This design was run with a modified .lib file in place of the original IHP SG13G2 PDK's. Gate delays, capacitances and power were changed (see the excerpt below), so these are not the results of the original IHP SG13G2. The PDK's .lef, .gds and wire RC files are unchanged.

**config.mk**
```make
export PLATFORM = ihp-sg13g2
export DESIGN_NAME = csa_accum_seq
export DESIGN_NICKNAME = d
export VERILOG_FILES = /design/src/rtl/csa_accum_pkg.sv /design/src/rtl/csa_3to2_gen.sv /design/src/rtl/csa_accum_seq.sv
export SDC_FILE = /design/constraint.sdc
export NUM_CORES = 1
export LEC_CHECK = 0
export ABC_AREA = 1
export ABC_CLOCK_PERIOD_IN_PS = 3700
export CAP_MARGIN = 20
export CORE_MARGIN = 25
export CORE_UTILIZATION = 64
export CTS_CLUSTER_SIZE = 6
export DETAILED_ROUTE_END_ITERATION = 10
export DONT_BUFFER_PORTS = 1
export LIB_FILES = /design/modified/sg13g2_stdcell_typ_1p20V_25C.lib
export PLACE_DENSITY = 0.94
export SETUP_SLACK_MARGIN = 0.02
export SLEW_MARGIN = 15
export SYNTH_ARGS = -nofsm -noshare
export SYNTH_HDL_FRONTEND = slang
export SYNTH_SLANG_ARGS = --single-unit
```
**constraint.sdc**
```tcl
create_clock -name clk -period 3.7 [get_ports clk]
set_input_delay 0 -clock clk [delete_from_list [all_inputs] [get_ports clk]]
set_output_delay 0 -clock clk [all_outputs]
set_load 0.1 [all_outputs]
```
**src/rtl/csa_accum_pkg.sv**
```systemverilog
// Shared types and sizing helpers for the carry-save accumulator sequencer.
package csa_accum_pkg;

  typedef enum logic [1:0] {
    IDLE    = 2'd0,
    ACCUM   = 2'd1,
    RESOLVE = 2'd2,
    DONE    = 2'd3
  } state_e;

  // Number of CHUNK-wide slices needed to cover an ACC_W-wide value.
  function automatic int nch(input int acc_w, input int chunk);
    return (acc_w + chunk - 1) / chunk;
  endfunction

  localparam int NCH    = nch(24, 8);
  localparam int CIDX_W = (NCH > 1) ? $clog2(NCH) : 1;

endpackage

```
**src/rtl/csa_3to2_gen.sv**
```systemverilog
// Bitwise 3:2 compressor: sum and majority (unshifted carry) per bit.
module csa_3to2_gen #(
  parameter int W = 24
) (
  input  logic [W-1:0] a_i,
  input  logic [W-1:0] b_i,
  input  logic [W-1:0] c_i,
  output logic [W-1:0] sum_o,
  output logic [W-1:0] cout_o
);

  assign sum_o  = a_i ^ b_i ^ c_i;
  assign cout_o = (a_i & b_i) | (a_i & c_i) | (b_i & c_i);

endmodule

```
**src/rtl/csa_accum_seq.sv**
```systemverilog
// Multi-operand accumulator: redundant (S, C) running total, chunked
// carry-propagate resolve on the last beat, valid/ready result port.
module csa_accum_seq
  import csa_accum_pkg::*;
#(
  parameter int IN_W  = 16,
  parameter int ACC_W = 24,
  parameter int CHUNK = 8,
  parameter int CNT_W = 16
) (
  input  logic             clk,
  input  logic             rst_n,
  input  logic             clr,
  input  logic             in_valid,
  output logic             in_ready,
  input  logic [IN_W-1:0]  in_data,
  input  logic             in_last,
  output logic             out_valid,
  input  logic             out_ready,
  output logic [ACC_W-1:0] out_sum,
  output logic [CNT_W-1:0] out_cnt
);

  localparam int NCH_L    = nch(ACC_W, CHUNK);
  localparam int PAD_W    = NCH_L * CHUNK;
  localparam int CIDX_W_L = (NCH_L > 1) ? $clog2(NCH_L) : 1;
  localparam int BASE_W   = (PAD_W > 1) ? $clog2(PAD_W) : 1;
  localparam logic [CIDX_W_L-1:0] LAST_IDX = CIDX_W_L'(NCH_L - 1);
  localparam logic [CNT_W-1:0]    CNT_MAX  = {CNT_W{1'b1}};

  state_e                state_q;
  logic [ACC_W-1:0]      s_q;
  logic [ACC_W-1:0]      c_q;
  logic [PAD_W-1:0]      r_q;
  logic [CIDX_W_L-1:0]   cidx_q;
  logic                  carry_q;
  logic [CNT_W-1:0]      cnt_q;
  logic                  out_valid_q;

  logic [ACC_W-1:0]      x_s;
  logic [ACC_W-1:0]      csa_sum_s;
  logic [ACC_W-1:0]      csa_maj_s;
  logic                  accept_s;
  logic [PAD_W-1:0]      s_pad_s;
  logic [PAD_W-1:0]      c_pad_s;
  logic [BASE_W-1:0]     base_s;
  logic [CHUNK:0]        chunk_sum_s;

  assign x_s = ACC_W'(in_data);

  csa_3to2_gen #(.W(ACC_W)) u_csa (
    .a_i    (s_q),
    .b_i    (c_q),
    .c_i    (x_s),
    .sum_o  (csa_sum_s),
    .cout_o (csa_maj_s)
  );

  // clr and reset must block a same-cycle beat, so readiness is gated by them directly.
  assign in_ready = rst_n & ~clr & ((state_q == IDLE) | (state_q == ACCUM));
  assign accept_s = in_valid & in_ready;

  assign s_pad_s     = PAD_W'(s_q);
  assign c_pad_s     = PAD_W'(c_q);
  assign base_s      = BASE_W'(cidx_q) * BASE_W'(CHUNK);
  assign chunk_sum_s = {1'b0, s_pad_s[base_s +: CHUNK]} + {1'b0, c_pad_s[base_s +: CHUNK]}
                     + {{CHUNK{1'b0}}, carry_q};

  always_ff @(posedge clk) begin
    if (!rst_n) begin
      state_q     <= IDLE;
      s_q         <= '0;
      c_q         <= '0;
      r_q         <= '0;
      cidx_q      <= '0;
      carry_q     <= 1'b0;
      cnt_q       <= '0;
      out_valid_q <= 1'b0;
    end else if (clr) begin
      state_q     <= IDLE;
      s_q         <= '0;
      c_q         <= '0;
      cidx_q      <= '0;
      carry_q     <= 1'b0;
      cnt_q       <= '0;
      out_valid_q <= 1'b0;
    end else begin
      case (state_q)
        IDLE: begin
          if (accept_s) begin
            s_q     <= x_s;
            c_q     <= '0;
            cnt_q   <= CNT_W'(1);
            cidx_q  <= '0;
            carry_q <= 1'b0;
            state_q <= in_last ? RESOLVE : ACCUM;
          end
        end
        ACCUM: begin
          if (accept_s) begin
            s_q     <= csa_sum_s;
            c_q     <= {csa_maj_s[ACC_W-2:0], 1'b0};
            cnt_q   <= (cnt_q == CNT_MAX) ? cnt_q : cnt_q + CNT_W'(1);
            state_q <= in_last ? RESOLVE : ACCUM;
          end
        end
        RESOLVE: begin
          // Carry out of the top chunk is dropped: the total is modulo 2^ACC_W.
          r_q[base_s +: CHUNK] <= chunk_sum_s[CHUNK-1:0];
          if (cidx_q == LAST_IDX) begin
            cidx_q      <= '0;
            carry_q     <= 1'b0;
            out_valid_q <= 1'b1;
            state_q     <= DONE;
          end else begin
            cidx_q  <= cidx_q + CIDX_W_L'(1);
            carry_q <= chunk_sum_s[CHUNK];
          end
        end
        DONE: begin
          if (out_ready) begin
            out_valid_q <= 1'b0;
            s_q         <= '0;
            c_q         <= '0;
            cnt_q       <= '0;
            state_q     <= IDLE;
          end
        end
        default: begin
          state_q     <= IDLE;
          out_valid_q <= 1'b0;
        end
      endcase
    end
  end

  assign out_valid = out_valid_q;
  assign out_sum   = r_q[ACC_W-1:0];
  assign out_cnt   = cnt_q;

endmodule
```
**ihp-sg13g2_excerpts/config.mk**
```make
# Excerpt of ihp-sg13g2/config.mk
# A value set with ?= is a default, which the design's own settings replace.
export DONT_USE_CELLS += \
sg13g2_lgcp_1 \
sg13g2_sighold \
sg13g2_slgcp_1 \
sg13g2_dfrbp_2
export IO_PLACER_V ?= Metal2
export IO_PLACER_H ?= Metal3
export CORE_MARGIN ?= 17.5
export PLACE_DENSITY ?= 0.65
export MIN_ROUTING_LAYER    ?= Metal2
export MAX_ROUTING_LAYER    ?= Metal5
```
**ihp-sg13g2_excerpts/tech.lef**
```lef
# Excerpt of ihp-sg13g2/lef/sg13g2_tech.lef
LAYER Metal1
  TYPE ROUTING ;
  DIRECTION HORIZONTAL ;
  PITCH 0.42 ;
  WIDTH 0.16 ;
END Metal1
LAYER Metal2
  TYPE ROUTING ;
  DIRECTION VERTICAL ;
  PITCH 0.48 ;
  WIDTH 0.20 ;
END Metal2
LAYER Metal3
  TYPE ROUTING ;
  DIRECTION HORIZONTAL ;
  PITCH 0.42 ;
  WIDTH 0.20 ;
END Metal3
LAYER Metal4
  TYPE ROUTING ;
  DIRECTION VERTICAL ;
  PITCH 0.48 ;
  WIDTH 0.20 ;
END Metal4
LAYER Metal5
  TYPE ROUTING ;
  DIRECTION HORIZONTAL ;
  PITCH 0.42 ;
  WIDTH 0.20 ;
END Metal5
# Excerpt of ihp-sg13g2/lef/sg13g2_stdcell.lef
SITE CoreSite
  CLASS CORE ;
  SIZE 0.48 BY 3.78 ;
END CoreSite
```
**ihp-sg13g2_excerpts/setRC.tcl**
```tcl
# Excerpt of ihp-sg13g2/setRC.tcl
# kohm/um and pF/um, for estimates until the routed wires are extracted.
set_layer_rc -layer Metal2 -resistance 2.53519E-03 -capacitance 1.69121E-04
set_layer_rc -layer Metal3 -resistance 1.54329E-03 -capacitance 1.82832E-04
set_layer_rc -layer Metal4 -resistance 6.31424E-04 -capacitance 1.66454E-04
set_layer_rc -layer Metal5 -resistance 6.84051E-04 -capacitance 8.57431E-05
set_wire_rc -signal -resistance 2.07259E-03 -capacitance 1.73072E-04
set_wire_rc -clock -resistance 2.48603E-03 -capacitance 1.44812E-04
```
**ihp-sg13g2_excerpts/modified/cells.lib**
```liberty
/* Modified .lib (not the original IHP SG13G2 values) */
/* An excerpt, not the whole library; the values are the modified ones that the flow read. Cells:
   for some kinds of gate, the type with the most instances after synthesis of run 1. Some cells of
   the worst setup path after layout of run 1 are included. Some of that path's arcs have their
   delay table, with only the index points near the path's slews and loads. The other tables are
   samples, cut to their first index points. Other cells, attributes and tables are omitted. */
/* /design/modified/sg13g2_stdcell_typ_1p20V_25C.lib (modified) */
library (sg13g2_stdcell_typ_1p20V_25C) {
  delay_model : table_lookup;
  capacitive_load_unit (1,pf);
  leakage_power_unit : "1pW";
  time_unit : "1ns";
  voltage_unit : "1V";
  input_threshold_pct_fall : 50;
  input_threshold_pct_rise : 50;
  nom_voltage : 1.2;
  output_threshold_pct_fall : 50;
  output_threshold_pct_rise : 50;
  slew_lower_threshold_pct_fall : 20;
  slew_lower_threshold_pct_rise : 20;
  slew_upper_threshold_pct_fall : 80;
  slew_upper_threshold_pct_rise : 80;
  power_lut_template (POWER_7x7ds1) {
    variable_1 : input_transition_time;
    variable_2 : total_output_net_capacitance;
  }
  lu_table_template (TIMING_DELAY_7x7ds1) {
    variable_1 : input_net_transition;
    variable_2 : total_output_net_capacitance;
  }
  power_lut_template (passive_POWER_7x1ds1) {
    variable_1 : input_transition_time;
  }
  cell (sg13g2_a21oi_1) {
    area : 9.072;
    cell_leakage_power : 69.831;
    pin (Y) {
      direction : "output";
      function : "!((A1*A2)+B1)";
      timing () {
        related_pin : "A1";
        timing_sense : negative_unate;
        timing_type : combinational;
        cell_rise (TIMING_DELAY_7x7ds1) {
          index_1 ("0.0186, 0.0966");
          index_2 ("0.001, 0.0234");
          values ( \
            "0.0398737, 0.151898", \
            "0.0617506, 0.179488" \
          );
        }
      }
      internal_power () {
        related_pin : "B1";
        rise_power (POWER_7x7ds1) {
          index_1 ("0.0186, 0.0966");
          index_2 ("0.001, 0.0234, 0.039");
          values ( \
            "0.00368198, 0.00441662, 0.00434885", \
            "0.00358439, 0.00400802, 0.00408687" \
          );
        }
      }
    }
    pin (A1) {
      direction : "input";
      capacitance : 0.00268239;
    }
    pin (A2) {
      direction : "input";
      capacitance : 0.00271405;
    }
    pin (B1) {
      direction : "input";
      capacitance : 0.00256168;
    }
  }
  cell (sg13g2_and3_1) {
    area : 12.7008;
    cell_leakage_power : 126.129;
    pin (X) {
      direction : "output";
      function : "(A*B*C)";
      timing () {
        related_pin : "A";
        timing_sense : positive_unate;
        timing_type : combinational;
        cell_fall (TIMING_DELAY_7x7ds1) {
          index_1 ("0.0186, 0.0966, 0.174");
          index_2 ("0.001, 0.0234");
          values ( \
            "0.0428351, 0.0833256", \
            "0.0674829, 0.109018", \
            "0.0832844, 0.126002" \
          );
        }
      }
    }
    pin (A) {
      direction : "input";
      capacitance : 0.00268786;
    }
    pin (B) {
      direction : "input";
      capacitance : 0.00266527;
    }
    pin (C) {
      direction : "input";
      capacitance : 0.00267383;
    }
  }
  cell (sg13g2_buf_1) {
    area : 7.2576;
    cell_leakage_power : 90.4599;
    pin (X) {
      direction : "output";
      function : "A";
      timing () {
        related_pin : "A";
        timing_sense : positive_unate;
        timing_type : combinational;
        cell_fall (TIMING_DELAY_7x7ds1) {
          index_1 ("0.0186, 0.0966");
          index_2 ("0.0234, 0.039, 0.0648, 0.108");
          values ( \
            "0.0852339, 0.112791, 0.158133, 0.233955", \
            "0.112287, 0.139897, 0.185275, 0.261107" \
          );
        }
      }
    }
    pin (A) {
      direction : "input";
      capacitance : 0.0027387;
    }
  }
  cell (sg13g2_dfrbpq_1) {
    area : 48.9888;
    cell_leakage_power : 209.312;
    pin (Q) {
      direction : "output";
      function : "IQ";
      timing () {
        related_pin : "CLK";
        timing_sense : non_unate;
        timing_type : rising_edge;
        cell_rise (TIMING_DELAY_7x7ds1) {
          index_1 ("0.0186, 0.0966");
          index_2 ("0.108, 0.18");
          values ( \
            "0.46541, 0.66857", \
            "0.504152, 0.707442" \
          );
        }
      }
    }
    pin (CLK) {
      direction : "input";
      capacitance : 0.00265889;
      internal_power () {
        rise_power (passive_POWER_7x1ds1) {
          index_1 ("0.0186, 0.0966");
          values ( \
            "0.0194424, 0.0187625" \
          );
        }
      }
    }
    pin (D) {
      direction : "input";
      capacitance : 0.00136284;
    }
    pin (RESET_B) {
      direction : "input";
      capacitance : 0.00488319;
    }
    ff (IQ,IQN) {
      clear : "RESET_B'";
      clocked_on : "CLK";
      next_state : "D";
    }
  }
  cell (sg13g2_inv_1) {
    area : 5.4432;
    cell_leakage_power : 24.5712;
    pin (Y) {
      direction : "output";
      function : "!(A)";
    }
    pin (A) {
      direction : "input";
      capacitance : 0.00249468;
    }
  }
  cell (sg13g2_inv_2) {
    area : 7.2576;
    pin (Y) {
      direction : "output";
      function : "!(A)";
      timing () {
        related_pin : "A";
        timing_sense : negative_unate;
        timing_type : combinational;
        cell_rise (TIMING_DELAY_7x7ds1) {
          index_1 ("0.0186, 0.0966, 0.174, 0.3294");
          index_2 ("0.001, 0.0468");
          values ( \
            "0.0180606, 0.0851451", \
            "0.0340001, 0.127983", \
            "0.0417398, 0.161706", \
            "0.050979, 0.214208" \
          );
        }
      }
    }
    pin (A) {
      direction : "input";
      capacitance : 0.00493715;
    }
  }
  cell (sg13g2_nand2_1) {
    area : 7.2576;
    cell_leakage_power : 55.247;
    pin (Y) {
      direction : "output";
      function : "!(A*B)";
      timing () {
        related_pin : "A";
        timing_sense : negative_unate;
        timing_type : combinational;
        cell_rise (TIMING_DELAY_7x7ds1) {
          index_1 ("0.0186, 0.0966, 0.174, 0.3294");
          index_2 ("0.001, 0.0234, 0.039");
          values ( \
            "0.0229452, 0.0877289, 0.131397", \
            "0.0441427, 0.130808, 0.176034", \
            "0.0547211, 0.164941, 0.215568", \
            "0.0680082, 0.217842, 0.281403" \
          );
        }
      }
    }
    pin (A) {
      direction : "input";
      capacitance : 0.00308795;
    }
    pin (B) {
      direction : "input";
      capacitance : 0.00318659;
    }
  }
  cell (sg13g2_nor2_1) {
    area : 7.2576;
    cell_leakage_power : 58.8757;
    pin (Y) {
      direction : "output";
      function : "!(A+B)";
    }
    pin (A) {
      direction : "input";
      capacitance : 0.00255417;
    }
    pin (B) {
      direction : "input";
      capacitance : 0.00245201;
    }
  }
  cell (sg13g2_nor2_2) {
    area : 10.8864;
    pin (Y) {
      direction : "output";
      function : "!(A+B)";
      timing () {
        related_pin : "B";
        timing_sense : negative_unate;
        timing_type : combinational;
        cell_rise (TIMING_DELAY_7x7ds1) {
          index_1 ("0.0186, 0.0966, 0.174");
          index_2 ("0.001, 0.0234, 0.039");
          values ( \
            "0.0388261, 0.124146, 0.181219", \
            "0.0644811, 0.166552, 0.224906", \
            "0.0776825, 0.202016, 0.265531" \
          );
        }
      }
    }
    pin (A) {
      direction : "input";
      capacitance : 0.00487479;
    }
    pin (B) {
      direction : "input";
      capacitance : 0.00470763;
    }
  }
  cell (sg13g2_o21ai_1) {
    area : 9.072;
    cell_leakage_power : 70.9184;
    pin (Y) {
      direction : "output";
      function : "!((A1+A2)*B1)";
      timing () {
        related_pin : "A1";
        timing_sense : negative_unate;
        timing_type : combinational;
        cell_rise (TIMING_DELAY_7x7ds1) {
          index_1 ("0.0186, 0.0966, 0.174");
          index_2 ("0.001, 0.0234");
          values ( \
            "0.0594889, 0.199028", \
            "0.08486, 0.227868", \
            "0.101357, 0.252551" \
          );
        }
      }
      internal_power () {
        related_pin : "B1";
        rise_power (POWER_7x7ds1) {
          index_1 ("0.0186, 0.0966");
          index_2 ("0.001, 0.0234");
          values ( \
            "0.0027273, 0.00355435", \
            "0.00248032, 0.00317425" \
          );
        }
      }
    }
    pin (A1) {
      direction : "input";
      capacitance : 0.00407958;
    }
    pin (A2) {
      direction : "input";
      capacitance : 0.00404213;
    }
    pin (B1) {
      direction : "input";
      capacitance : 0.00388365;
    }
  }
  cell (sg13g2_or2_1) {
    area : 9.072;
    cell_leakage_power : 50.5538;
    pin (X) {
      direction : "output";
      function : "(A+B)";
      timing () {
        related_pin : "A";
        timing_sense : positive_unate;
        timing_type : combinational;
        cell_rise (TIMING_DELAY_7x7ds1) {
          index_1 ("0.0186, 0.0966, 0.174");
          index_2 ("0.001, 0.0234, 0.039");
          values ( \
            "0.060876, 0.132128, 0.179036", \
            "0.101013, 0.17283, 0.219795", \
            "0.126897, 0.199653, 0.246574" \
          );
        }
      }
    }
    pin (A) {
      direction : "input";
      capacitance : 0.00209844;
    }
    pin (B) {
      direction : "input";
      capacitance : 0.00195255;
    }
  }
  cell (sg13g2_tiehi) {
    area : 7.2576;
    cell_leakage_power : 36.001;
    pin (L_HI) {
      direction : "output";
      function : "1";
    }
  }
  cell (sg13g2_xnor2_1) {
    area : 14.5152;
    cell_leakage_power : 111.017;
    pin (Y) {
      direction : "output";
      function : "!(A^B)";
      timing () {
        related_pin : "A";
        timing_sense : non_unate;
        timing_type : combinational;
        cell_rise (TIMING_DELAY_7x7ds1) {
          index_1 ("0.0186, 0.0966, 0.174");
          index_2 ("0.001, 0.0234, 0.039");
          values ( \
            "0.0663632, 0.227426, 0.337143", \
            "0.0999641, 0.266671, 0.376832", \
            "0.120838, 0.300568, 0.41168" \
          );
        }
      }
    }
    pin (A) {
      direction : "input";
      capacitance : 0.00562179;
    }
    pin (B) {
      direction : "input";
      capacitance : 0.00508831;
    }
  }
}
```
(results with the modified .lib)
# == Word-level counts from Yosys, hierarchy flattened ==
# Index checks and enable logic that the tools add are counted.
# totals
wordCells,80
regBits,94
output_inout_bits,42
inputBits,22
# classes
shift,4
mux,27
add_sub_neg,5
n_bitwise,13
eq_ne,11
n_reduce_logical,12
# op_table
cell,count
$pmux 24 s3,2
$mux 24,5
$mux 16,4
$pmux 16 s3,1
$shiftx 24x6->8,2
$and 23x16->23,2
$or 23x23->23,2
$bwmux 24,1
$shift 8x7->24 const A,1
$shiftx 8x7->24,1
$xor 24x16->24,1
$xor 24x24->24,1
$and 23x23->23,1
$add 16x1->16 const B,1
$eq 16x16->1 const B,1
$mux 2,6
$ne 2x2->1 const B,5
$add 8x8->9,1
$add 9x1->9,1
$neg 5->7,1
$eq 2x2->1 const B,3
$pmux 2 s3,1
$reduce_and 3->1,2
$reduce_and 5->1,1
15 further kinds,25

# == Logic depth before layout (Yosys ltp) ==
# Gate-level depths: netlist of run 1.
# logic_depth
depth_word,6
depth_mapped,17
ltp_nobuf,17

# == Modules after synthesis ==
# From an unflattened synthesis of run 1, not the netlist that was laid out.
# unflattened
cells_unflattened,681
area_unflattened_um2,10162.5
# modules_own_cells
module,cells_each,seq_area_each_um2,n_inst,area_each_um2
csa_accum_seq,513,4556.0,1,8333.6
csa_3to2_gen,168,0.0,1,1828.9

# == Least setup slack after synthesis of run 1 ==
# Ideal clock, no wire load.
# synth_timing
path_kind,reg2reg
from,register cnt_q[0] (netlist: out_cnt[0])
to,register cnt_q[8] (netlist: out_cnt[8])
period_less_slack_ns,1.962
stages_incl_launch_ff,17
t_arrival_ns,1.831
setup_slack_ns,1.738
t_required_ns,3.569
setup_ns,0.131
path_buffers,1
cell_sequence,dfrbpq_1 nand3_1 nor2b_2 nand2_2 nor2_2 nand2_2 inv_2 nand3_1 nand2b_1 nor2_2 nand4_1 nand2_1 buf_8 inv_8 and3_1 nor2_1 nor3_1
# synth_via
elab_chain_len,4
word_cells_on_any_way,7
classes_between,add/sub (1); eq/ne (2); mux (3); reduce/logical (1)
# synth_lines
item,line_no,rtl
from (decl),csa_accum_seq.sv:37,logic [CNT_W-1:0] cnt_q;
from (signal assigned),csa_accum_seq.sv:103,cnt_q <= (cnt_q == CNT_MAX) ? cnt_q : cnt_q + CNT_W'(1);
$add 16x1->16,csa_accum_seq.sv:103,
$mux 16,csa_accum_seq.sv:103,
$mux 16,csa_accum_seq.sv:100,if (accept_s) begin
$pmux 16 s3,csa_accum_seq.sv:88,case (state_q)
# Several ways; a longest one is shown, not always the timed one. The select of a mux whose other input is x is not followed.
# A chain may end at the register's enable or synchronous reset.

# == Final worst setup path of run 1 ==
# Ends and elaborated chain as after synthesis.

# == Cells and area after synthesis of run 1, for the excerpt's cell types ==
# synth_cell_usage
cell_type,count,total_area_um2
a21oi_1,126,1143.1
dfrbpq_1,93,4556.0
nand2_1,76,551.6
o21ai_1,65,589.7
inv_1,55,299.4
nor2_1,44,319.3
buf_1,31,225.0
and3_1,13,165.1
xnor2_1,7,101.6
nor2_2,6,65.3
inv_2,4,29.0
or2_1,1,9.1
tiehi,1,7.3
other types (19),129,1454.9
total,651,9516.3

# == Slew, load and delay along the final worst setup path of run 1 ==
# With extracted wires. A load is pins plus wire; the timer also models wire resistance, so a delay can differ from the table's value at that load.
# layout_launch
path_kind,reg2reg
launch_clk_at_ns,0.2736
# layout_arcs
cell_type,arc,edge_in_out,wire_delay_in_ns,input_transition_ns,load_cap_pF,cell_delay_ns
dfrbpq_1,CLK->Q,rise->rise,0.0000,0.0258,0.1271,0.5203
nand3_1,A->Y,rise->fall,0.0015,0.5254,0.0101,0.2279
nor2b_2,A->Y,fall->rise,0.0001,0.1804,0.0125,0.1329
nand2_2,A->Y,rise->fall,0.0002,0.1125,0.0087,0.0731
nor2_2,B->Y,fall->rise,0.0001,0.0890,0.0124,0.1131
nand2_2,A->Y,rise->fall,0.0001,0.0956,0.0114,0.0766
inv_2,A->Y,fall->rise,0.0001,0.1002,0.0173,0.0681
nand3_1,A->Y,rise->fall,0.0002,0.0552,0.0065,0.0917
nand2b_1,A_N->Y,fall->fall,0.0001,0.1350,0.0085,0.1386
nor2_2,B->Y,fall->rise,0.0000,0.1199,0.0044,0.0847
nand4_1,A->Y,rise->fall,0.0000,0.0669,0.0075,0.1278
nand2_1,A->Y,fall->rise,0.0001,0.1691,0.0328,0.1927
inv_8,A->Y,rise->fall,0.0004,0.1604,0.0067,0.0411
buf_1,A->X,fall->fall,0.0000,0.0299,0.0391,0.1166
and3_1,A->X,fall->fall,0.0002,0.0994,0.0115,0.0875
nor2_1,B->Y,fall->rise,0.0001,0.0381,0.0038,0.0726
nor3_1,C->Y,rise->fall,0.0000,0.1153,0.0043,0.0772
# layout_capture
t_arrival_ns,2.5194
t_required_ns,3.8424
setup_slack_ns,1.3230

(results with the modified .lib)
==> results of run 1 <==
-- where the power goes --
group          switching (W)  internal, W  total [W]
clock               0.000255     0.000554   0.000809
combinational      0.0000782    0.0000638   0.000142
sequential         0.0000154      0.00242    0.00244
total               0.000348      0.00304    0.00339
-- stage by stage --
step           utilization [%]  instances
2_1_floorplan                -        743
3_3_place_gp             71.55        748
3_5_place_dp             71.55        748
4_1_cts                  77.10        791
5_1_grt                  77.30        795
6_report                 77.30        795
-- synth_stat cells (all sizes together) --
library cell / number
nand2b: 5
and2: 2
nor2: 50
nor4: 1
dfrbpq: 93
and3: 13
or2: 1
a221oi: 13
inv: 62
xor2: 3
nand3: 33
o21ai: 65
nor3: 20
nand3b: 15
a21oi: 134
nand4: 2
buf: 36
xnor2: 7
nand2: 83
nor2b: 6
tiehi: 1
a22oi: 6
-- sequential cells by signal (all words and copies together) (netlist names) --
| register | cells |
|---|---|
| c_pad_s | 23 |
| s_pad_s | 24 |
| out_sum | 24 |
| cidx_q | 2 |
| out_cnt | 16 |
| out_valid | 1 |
| state_q | 2 |
| carry_q | 1 |
-- kinds of logic after synthesis --
family	count (synthesis)	synth area share, %
DFF	93	47.88
buffers and inverters	98	7.093
other	1	0.07626
xor gates and xnor gates	10	1.525
AOI/OAI and AO/OA	218	22.10
and+or+nand+nor	231	21.34
-- cells in the final DEF, fill, tap and decap left out, types with 2 or more instances in the layout --
cell type      count
inv_8              2
dlygate4sd3_1     23
a21oi_1          126
inv_1             55
inv_2              4
nor3_1            19
nand2_1           76
nor2_2             6
nor2_1            44
nor2b_2            4
tiehi             93
and2_1             2
xor2_1             3
xnor2_1            7
nor2b_1            2
buf_1             48
buf_8             16
nand2_2            7
a221oi_1          13
nand4_1            2
nand2b_1           5
nand3_1           33
nand3b_1          15
a22oi_1            6
and3_1            13
dfrbpq_1          93
o21ai_1           65
a21oi_2            8
-- path summary, 6_finish.rpt --
check	endpoint	slack, ps
min	s_pad_s[2]	10
min reg2reg	s_pad_s[23]	310
max	out_cnt[8]	1320
max reg2reg	out_cnt[8]	1320
-- layer usage --
metal	track usage (%)	vias up	part of all wire, %
Metal3	12.86	232	40
Metal4	0.07673	4	6.1
Metal2	25.29	2322	54
Metal5	0	-	0.050
Metal1	-	2504	-
-- cell type report --
class / instances / area share (%)
Clock buffer: 20 / 3.761
Inverter: 62 / 3.414
Multi-Input combinational cell: 459 / 38.89
Sequential cell: 93 / 41.42
Tie cell: 93 / 6.136
Timing Repair Buffer: 68 / 6.383
-- tightest hold or removal path, stage by stage --
cell	delay (ps)
nor2_1	30
inv_1	50
nand3_1	70
nand3b_1	60
a21oi_1	40
-- what timing repair did --
item                                   in CTS  in global routing
endpoints found under the hold margin      57                  0
hold buffers                               23                  0
setup buffers                               0                  0
gates resized for setup                     0                  0
==> flow_summary.json, run 1 <==
{
  "setup_ws_ps": 1323,
  "clockBufferDepth": 2,
  "required_ps": 3840,
  "grt_max_degree": 25,
  "clock-sinks": 93,
  "vias_per_cell": 6.367,
  "antenna_found_initial": 0,
  "clock.fmax_mhz": 420.7,
  "fp-row-count": 31,
  "coreArea_mm2": 0.01423,
  "grtUsageTotal_pct": 9.198,
  "fin_nets": 816,
  "ant_nets": 0,
  "grt_pass1_vias": 4851,
  "drv_fanout": 1,
  "power_w": 0.003391,
  "metal2Wirelength_um": 10710,
  "dr_wl_metal4_um": 1219,
  "ys_seq_area_share_pct": 47.88,
  "ir_drop_mv": 4.305,
  "yosysTopAreaCell": "dfrbpq_1",
  "final.setup_skew_ps": 5.290,
  "ys.warnings.count": 1,
  "num_vias": 5062,
  "path_delay_family": "simple AND/OR/NAND/NOR gates",
  "syn_avg_cell_area_um2": 14.62,
  "crit_start": "out_cnt[0]",
  "worst_hold_path.num_cells": 5,
  "max_stage_delay_ps": 520,
  "status": "finished with violations",
  "cellLeakagePower_nw": 160.9,
  "syn_area_mm2": 0.009517,
  "period_share_pct": 64.24,
  "ys_ff_latch": 93,
  "post-route-min-period_ps": 2377,
  "ys_types": 32,
  "fillCellCount": 575,
  "taps": 0,
  "start_kind": "register",
  "ios": 64,
  "route.detailed.drc": 0,
  "area_growth_pct": 15.60,
  "final_area_mm2": 0.01100,
  "worst-r2r-cell-count": 16,
  "multi_input_area_mm2": 0.004278,
  "endpoint_kind": "register",
  "yosysTopAreaCellShare_pct": 47.88,
  "place_area_mm2": 0.01018,
  "hold_slack_ps": 14.50,
  "worstMarginPinSlew_ps": 525.4,
  "hold_viol": 0,
  "die_w_um": 171.9,
  "layout-drive-gt1-share_pct": 6.289,
  "path_class": "reg -> reg",
  "drv_slew": 0,
  "cap_violations": 0,
  "crit_arrival_ps": 2520,
  "path_cells": "nand3_1 -> nor2b_2 -> nand2_2 -> nor2_2 -> nand2_2 -> inv_2 -> nand3_1 -> nand2b_1 -> nor2_2 -> nand4_1 -> nand2_1 -> inv_8 -> buf_1 -> and3_1 -> nor2_1 -> nor3_1",
  "cts_max_level": 4,
  "rsz0062_at_grt": "no",
  "gp_congestion": 0.4934,
  "portBuffers": 0,
  "die_area_mm2": 0.02956,
  "failed_checks": "max-fanout violations",
  "cts.clk_slew.worst_paths_ps": 30,
  "cts_tree": "built",
  "wirelength_um": 19890,
  "timing.rr.start": "out_cnt[0]",
  "wl_metal3_um": 7953,
  "cp_max_fo": 8,
  "die_h_um": 171.9,
  "clk_root_buffer_cell": "buf_4",
  "drt_iter0_drc": 441,
  "floorplan.initialDensity_pct": 66.87,
  "num_antenna_cells": 0,
  "overflow": 0,
  "tns_ps": 0,
  "grt_pass1_wl_um": 31620,
  "hp-class": "in -> reg",
  "power.density_mw_per_mm2": 308.3,
  "seq_area_mm2": 0.004556,
  "slowest_stage": "dfrbpq_1",
  "worstPathBufferInverterCount": 3,
  "dr.pass1.iters": 5,
  "cp.depth": 16,
  "dp_hpwl_um": 14930,
  "place_ws_ps": 1331,
  "synthTopCellsByArea": "dfrbpq_1, a21oi_1, o21ai_1",
  "slew_headroom_pct": 79.05,
  "finalSetupViolations": 0,
  "cts_made_buffers": 17,
  "synthCells": 651,
  "clock_latency_ps": 280,
  "min_from": "in_data[2]",
  "wire_per_inst_um": 25.02
}
Power figures use the tool's default switching activity.
==> run 2, diff against run 1 <==
--- a/config.mk
+++ b/config.mk
@@ -6,15 +6,15 @@
 export NUM_CORES = 1
 export LEC_CHECK = 0
 export ABC_AREA = 1
-export ABC_CLOCK_PERIOD_IN_PS = 3700
+export ABC_CLOCK_PERIOD_IN_PS = 2470
 export CAP_MARGIN = 20
 export CORE_MARGIN = 25
-export CORE_UTILIZATION = 64
+export CORE_UTILIZATION = 63
 export CTS_CLUSTER_SIZE = 6
 export DETAILED_ROUTE_END_ITERATION = 10
 export DONT_BUFFER_PORTS = 1
 export LIB_FILES = /design/modified/sg13g2_stdcell_typ_1p20V_25C.lib
-export PLACE_DENSITY = 0.94
+export PLACE_DENSITY = 0.93
 export SETUP_SLACK_MARGIN = 0.02
 export SLEW_MARGIN = 15
 export SYNTH_ARGS = -nofsm -noshare
==> constraint.sdc (replaced) <==
create_clock -name clk -period 2.47 [get_ports clk]
set_input_delay 0 -clock clk [delete_from_list [all_inputs] [get_ports clk]]
set_output_delay 0 -clock clk [all_outputs]
set_load 0.1 [all_outputs]
(results with the modified .lib)
==> run 2 against run 1 <==
The run still ends with max-fanout violations unresolved. Sequential share of layout area shrank 0.41 points. Global-route usage is 0.19 points lower. Power rose by 50%. Clock power is 50% higher. Worst setup slack got worse by 740 ps. Design area up 0.99%. Highest routed layer unchanged. Utilization fell by 2.3 points. Final cell count increased by 1.9%. Via count grew 3.9%.
==> flow_summary.json, run 2 (synthesis gave the netlist of run 1 again) <==
{
  "status": "finished with violations",
  "failed_checks": "max-fanout violations",
  "drv_slew": 0,
  "path_common_cell": "nand2_1",
  "instances_no_fill": 810,
  "die_w_um": 172.9,
  "power.density_mw_per_mm2": 457.2,
  "finalSetupViolations": 0,
  "portBuffers": 0,
  "fp-row-count": 32,
  "period_share_pct": 76.56,
  "cp_max_fo": 8,
  "cts_made_buffers": 17,
  "layout.cells.most_common_list": "a21oi_1, dfrbpq_1, tiehi",
  "dp_hpwl_um": 15710,
  "vias_per_cell": 6.494,
  "route.detailed.drc": 0,
  "rsz0062_at_grt": "no",
  "tns_ps": 0,
  "path_class": "reg -> reg",
  "grt_max_degree": 25,
  "ant_nets": 0,
  "overflow": 0,
  "clockBufferDepth": 2,
  "clock_latency_ps": 280,
  "wirelength_um": 20420,
  "ir_drop_mv": 5.932,
  "grtUsageTotal_pct": 9.011,
  "floorplan.initialDensity_pct": 64.28,
  "cap_violations": 0,
  "final_area_mm2": 0.01111,
  "final.setup_skew_ps": 4.505,
  "final_common_cell": "a21oi_1",
  "crit_arrival_ps": 2040,
  "post-route-min-period_ps": 1891,
  "dr.pass1.iters": 4,
  "die_h_um": 172.9,
  "cellLeakagePower_nw": 180.2,
  "endpoint_kind": "register",
  "drt_iter0_drc": 484,
  "fin_nets": 831,
  "slowest_stage": "dfrbpq_1",
  "clock-sinks": 93,
  "hold_viol": 0,
  "slew_headroom_pct": 80.42,
  "drv_fanout": 1,
  "required_ps": 2620,
  "place_ws_ps": 633.5,
  "cts.clk_slew.worst_paths_ps": 30,
  "area_growth_pct": 16.74,
  "die_area_mm2": 0.02990,
  "hp-class": "in -> reg",
  "grt_pass1_vias": 4947,
  "clock.fmax_mhz": 528.8,
  "start_kind": "register",
  "gp_congestion": 0.4923,
  "clk_root_buffer_cell": "buf_4",
  "worstMarginPinSlew_ps": 491.0,
  "wire_per_inst_um": 25.21,
  "ios": 64,
  "cts_tree": "built",
  "setup_ws_ps": 579.0,
  "path_cells": "nor2_2 -> nand2_1 -> nand3_1 -> nand2_1 -> nand2_1 -> o21ai_1 -> a21oi_2 -> o21ai_1 -> nand2_1 -> nand2_1 -> a21oi_2 -> nand2_1 -> nand3_1 -> nand2_2 -> a21oi_2",
  "grt_pass1_wl_um": 32310,
  "place_inst": 763,
  "cts_max_level": 4,
  "power_w": 0.005079,
  "taps": 0,
  "num_antenna_cells": 0,
  "coreArea_mm2": 0.01481,
  "max_stage_delay_ps": 320,
  "antenna_found_initial": 0,
  "layout-drive-gt1-share_pct": 6.173,
  "place_area_mm2": 0.01029,
  "cts_setup_buffers": 0,
  "num_vias": 5260
}
## run 2: changes by cell type in the layout (fill, tap and decap cells not counted), sizes merged
cell	delta
buf	+15
## run 2: area by class of cell
cell class              count  area, µm²
flip-flops and latches     93       4556
multi-input cells         459       4278
fillers                   628       3696
repair buffers             83      811.0
tie cells                  93      675.0
clock buffers              20      413.7
inverters                  62      375.6
## run 2: per-layer routing
metal / global-route usage [%] / routed length (µm) / vias to the layer above
Metal2: 24.20 / 10530 / 2399
Metal5: 0 / 26 / -
Metal1: - / - / 2530
Metal4: 0.7882 / 1810 / 6
Metal3: 12.46 / 8048 / 325
## run 2: worst paths after layout
| kind | slack [ps] | start | end | cells after the start |
|---|---|---|---|---|
| worst max-delay path | 580 | cidx_q[0] | out_sum[23] | 15 |
| worst min-delay path | 20 | in_data[5] | s_pad_s[5] | 5 |
| worst max register to register | 580 | cidx_q[0] | out_sum[23] | 15 |
| worst min register to register | 320 | s_pad_s[20] | s_pad_s[20] | 2 |
## run 2: critical path, delay by kind of cell (launching register included)
kind | cells | cell delay, ps
DFF | 1 | 320
and+or+nand+nor | 10 | 950
AOI/OAI and AO/OA | 5 | 500
## run 2: per-stage QoR
stage	hold slack, ps	utilization, %
final	16.32	75.04
after global placement	91.63	69.51
after CTS	3.599	74.84
after global routing	17.34	75.04
after detailed placement	92.11	69.51
after floorplan	112.1	-
## run 2: timing repair
item,4_1_cts,5_1_grt
hold endpoints to repair,58,0
resized for setup,0,0
hold buffers,23,0
## run 2: report_power, final
part / internal, W / switching (W)
Sequential: 0.00363 / 0.0000191
Combinational: 0.0000964 / 0.000122
Clock: 0.000830 / 0.000378
Total: 0.00456 / 0.000520
==> run 3, diff against run 2 <==
--- a/config.mk
+++ b/config.mk
@@ -6,7 +6,7 @@
 export NUM_CORES = 1
 export LEC_CHECK = 0
 export ABC_AREA = 1
-export ABC_CLOCK_PERIOD_IN_PS = 2470
+export ABC_CLOCK_PERIOD_IN_PS = 1900
 export CAP_MARGIN = 20
 export CORE_MARGIN = 25
 export CORE_UTILIZATION = 63
==> constraint.sdc (replaced) <==
create_clock -name clk -period 1.9 [get_ports clk]
set_input_delay 0 -clock clk [delete_from_list [all_inputs] [get_ports clk]]
set_output_delay 0 -clock clk [all_outputs]
set_load 0.1 [all_outputs]
(results with the modified .lib)
==> run 3 against run 2 <==
The run still ends with max-fanout violations unresolved. Power grew 31%. Register-to-register slack got worse by 460 ps. Final cell count rose by 3.1%. Clock-buffer cell count unchanged. Critical path depth did not move. Utilization grew 1.3 points. Sequential share of layout area down 0.60 points. Maximum frequency is 6.3% higher. Clock power grew 36%. Hold slack gained 0.78 ps. Sequential power rose by 30%. Worst setup slack worse by 460 ps. Critical path type unchanged.
==> flow_summary.json, run 3 (synthesis gave the netlist of run 1 again) <==
{
  "status": "finished with violations",
  "failed_checks": "max-fanout violations",
  "coreArea_mm2": 0.01481,
  "finalSetupViolations": 0,
  "final.setup_skew_ps": 5.048,
  "place_ws_ps": 103.3,
  "place_area_mm2": 0.01035,
  "wirelength_um": 20730,
  "drv_slew": 0,
  "required_ps": 2060,
  "slowest_stage": "dfrbpq_2",
  "ios": 64,
  "path_delay_family": "compound AO/OA/AOI/OAI gates",
  "route.detailed.drc": 0,
  "cellLeakagePower_nw": 178.1,
  "path_common_cell": "a21oi_2",
  "min_to": "s_pad_s[1]",
  "endpoint_kind": "register",
  "drt_iter0_drc": 401,
  "grtUsageTotal_pct": 9.226,
  "num_antenna_cells": 0,
  "power.density_mw_per_mm2": 590.8,
  "cap_violations": 0,
  "path_class": "reg -> reg",
  "die_h_um": 172.9,
  "grt_max_degree": 25,
  "crit_arrival_ps": 1940,
  "cts_max_level": 4,
  "cp_max_fo": 8,
  "rsz0062_at_grt": "no",
  "area_growth_pct": 18.76,
  "fin_util_pct": 76.34,
  "grt_pass1_wl_um": 32950,
  "wire_per_inst_um": 24.83,
  "drv_fanout": 1,
  "cts.clk_slew.worst_paths_ps": 30,
  "start_kind": "register",
  "clk_root_buffer_cell": "buf_4",
  "dr.pass1.iters": 5,
  "vias_per_cell": 6.305,
  "max_stage_delay_ps": 270,
  "layout-drive-gt1-share_pct": 7.425,
  "hp-class": "in -> reg",
  "tns_ps": 0,
  "slew_headroom_pct": 80.99,
  "portBuffers": 0,
  "period_share_pct": 93.67,
  "antenna_found_initial": 0,
  "die_w_um": 172.9,
  "post-route-min-period_ps": 1780,
  "fp-row-count": 32,
  "worst_hold_path.num_cells": 5,
  "taps": 0,
  "timing.rr.start": "cidx_q[0]",
  "clock-sinks": 93,
  "hold_viol": 0,
  "gp_congestion": 0.4930,
  "rr_endpoint": "out_sum[23]",
  "dp_hpwl_um": 15430,
  "fin_nets": 844,
  "clock.fmax_mhz": 561.9,
  "clockBufferDepth": 2,
  "grt_pass1_vias": 5039,
  "ff2ff_setup_slack_ps": 120,
  "final_common_cell": "a21oi_1",
  "setup_ws_ps": 120.3,
  "floorplan.initialDensity_pct": 64.28,
  "cts_made_buffers": 17,
  "worstMarginPinSlew_ps": 476.6,
  "overflow": 0,
  "final_area_mm2": 0.01130,
  "path_cells": "inv_8 -> nor2_2 -> a22oi_1 -> nor2_2 -> a21oi_2 -> o21ai_1 -> a21oi_2 -> o21ai_1 -> nand2_1 -> nand2_1 -> a21oi_2 -> nand2_1 -> nand3_1 -> nand2_2 -> a21oi_2",
  "num_vias": 5265,
  "worstPathBufferInverterCount": 1,
  "die_area_mm2": 0.02990,
  "layout.cells.most_common_list": "a21oi_1, tiehi, dfrbpq_1",
  "cts_tree": "built",
  "worst-r2r-cell-count": 15,
  "clock_latency_ps": 280,
  "min_from": "in_data[1]",
  "ir_drop_mv": 9.335,
  "ant_nets": 0
}
[run 3: cell types whose count changed in the layout (fill, tap and decap cells not counted), sizes merged]
| cell | change |
|---|---|
| buf | +13 |
| inv | +12 |
[run 3: where the power goes]
part / total, W / internal, W / switching, W
Sequential: 0.00475 / 0.00472 / 0.0000255
Combinational: 0.000293 / 0.000131 / 0.000162
Clock: 0.00164 / 0.00111 / 0.000529
[run 3: worst max path at each step]
stage	startpoint	end	slack, ps	depth (start not counted)
after floorplan	out_cnt[0]	out_cnt[8]	130	16
after global placement	cidx_q[0]	out_sum[22]	210	13
after detailed placement	cidx_q[0]	out_sum[22]	100	11
after CTS	cidx_q[0]	out_sum[22]	70	13
after global routing	cidx_q[0]	out_sum[23]	30	14
final	cidx_q[0]	out_sum[23]	120	15
[run 3: what timing repair did]
item | 4_1_cts | 5_1_grt
hold buffers | 23 | 0
setup endpoints to repair | 0 | 18
setup buffers | 0 | 8
gates resized for setup | 0 | 5
endpoints found under the hold margin | 59 | 0
[run 3: per-layer routing]
metal | share of wire (%) | vias up | wire length, µm | GRT usage [%]
Metal1 | - | 2579 | - | -
Metal2 | 52 | 2415 | 10720 | 24.68
Metal3 | 40 | 265 | 8345 | 12.97
Metal4 | 8.0 | 6 | 1648 | 0.6422
Metal5 | 0.063 | - | 13 | 0
[run 3: worst reg2reg max path: stages (launching register included)]
cell      delay (ps)
dfrbpq_2         270
inv_8             50
nor2_2           150
a22oi_1          130
nor2_2           120
a21oi_2           40
o21ai_1          150
a21oi_2           90
o21ai_1          180
nand2_1           90
nand2_1           50
a21oi_2           60
nand2_1           40
nand3_1           90
nand2_2           90
a21oi_2           50
[run 3: per-stage QoR]
stage	std cells	hold WS, ps	total power (W)
finish	835	17.10	0.006677
CTS	824	1.470	0.006667
floorplan	743	112.1	0.004964
global route	835	23.88	0.006791
detailed placement	769	94.06	0.005008
global placement	769	92.01	0.004998
[run 3: layout make-up]
type / instances / area, µm²
flip-flops and latches: 93 / 4567
multi-input cells: 459 / 4287
fillers: 567 / 3504
repair buffers: 96 / 918.1
tie cells: 93 / 675.0
clock buffers: 20 / 413.7
inverters: 62 / 375.6
clock inverters: 12 / 65.32
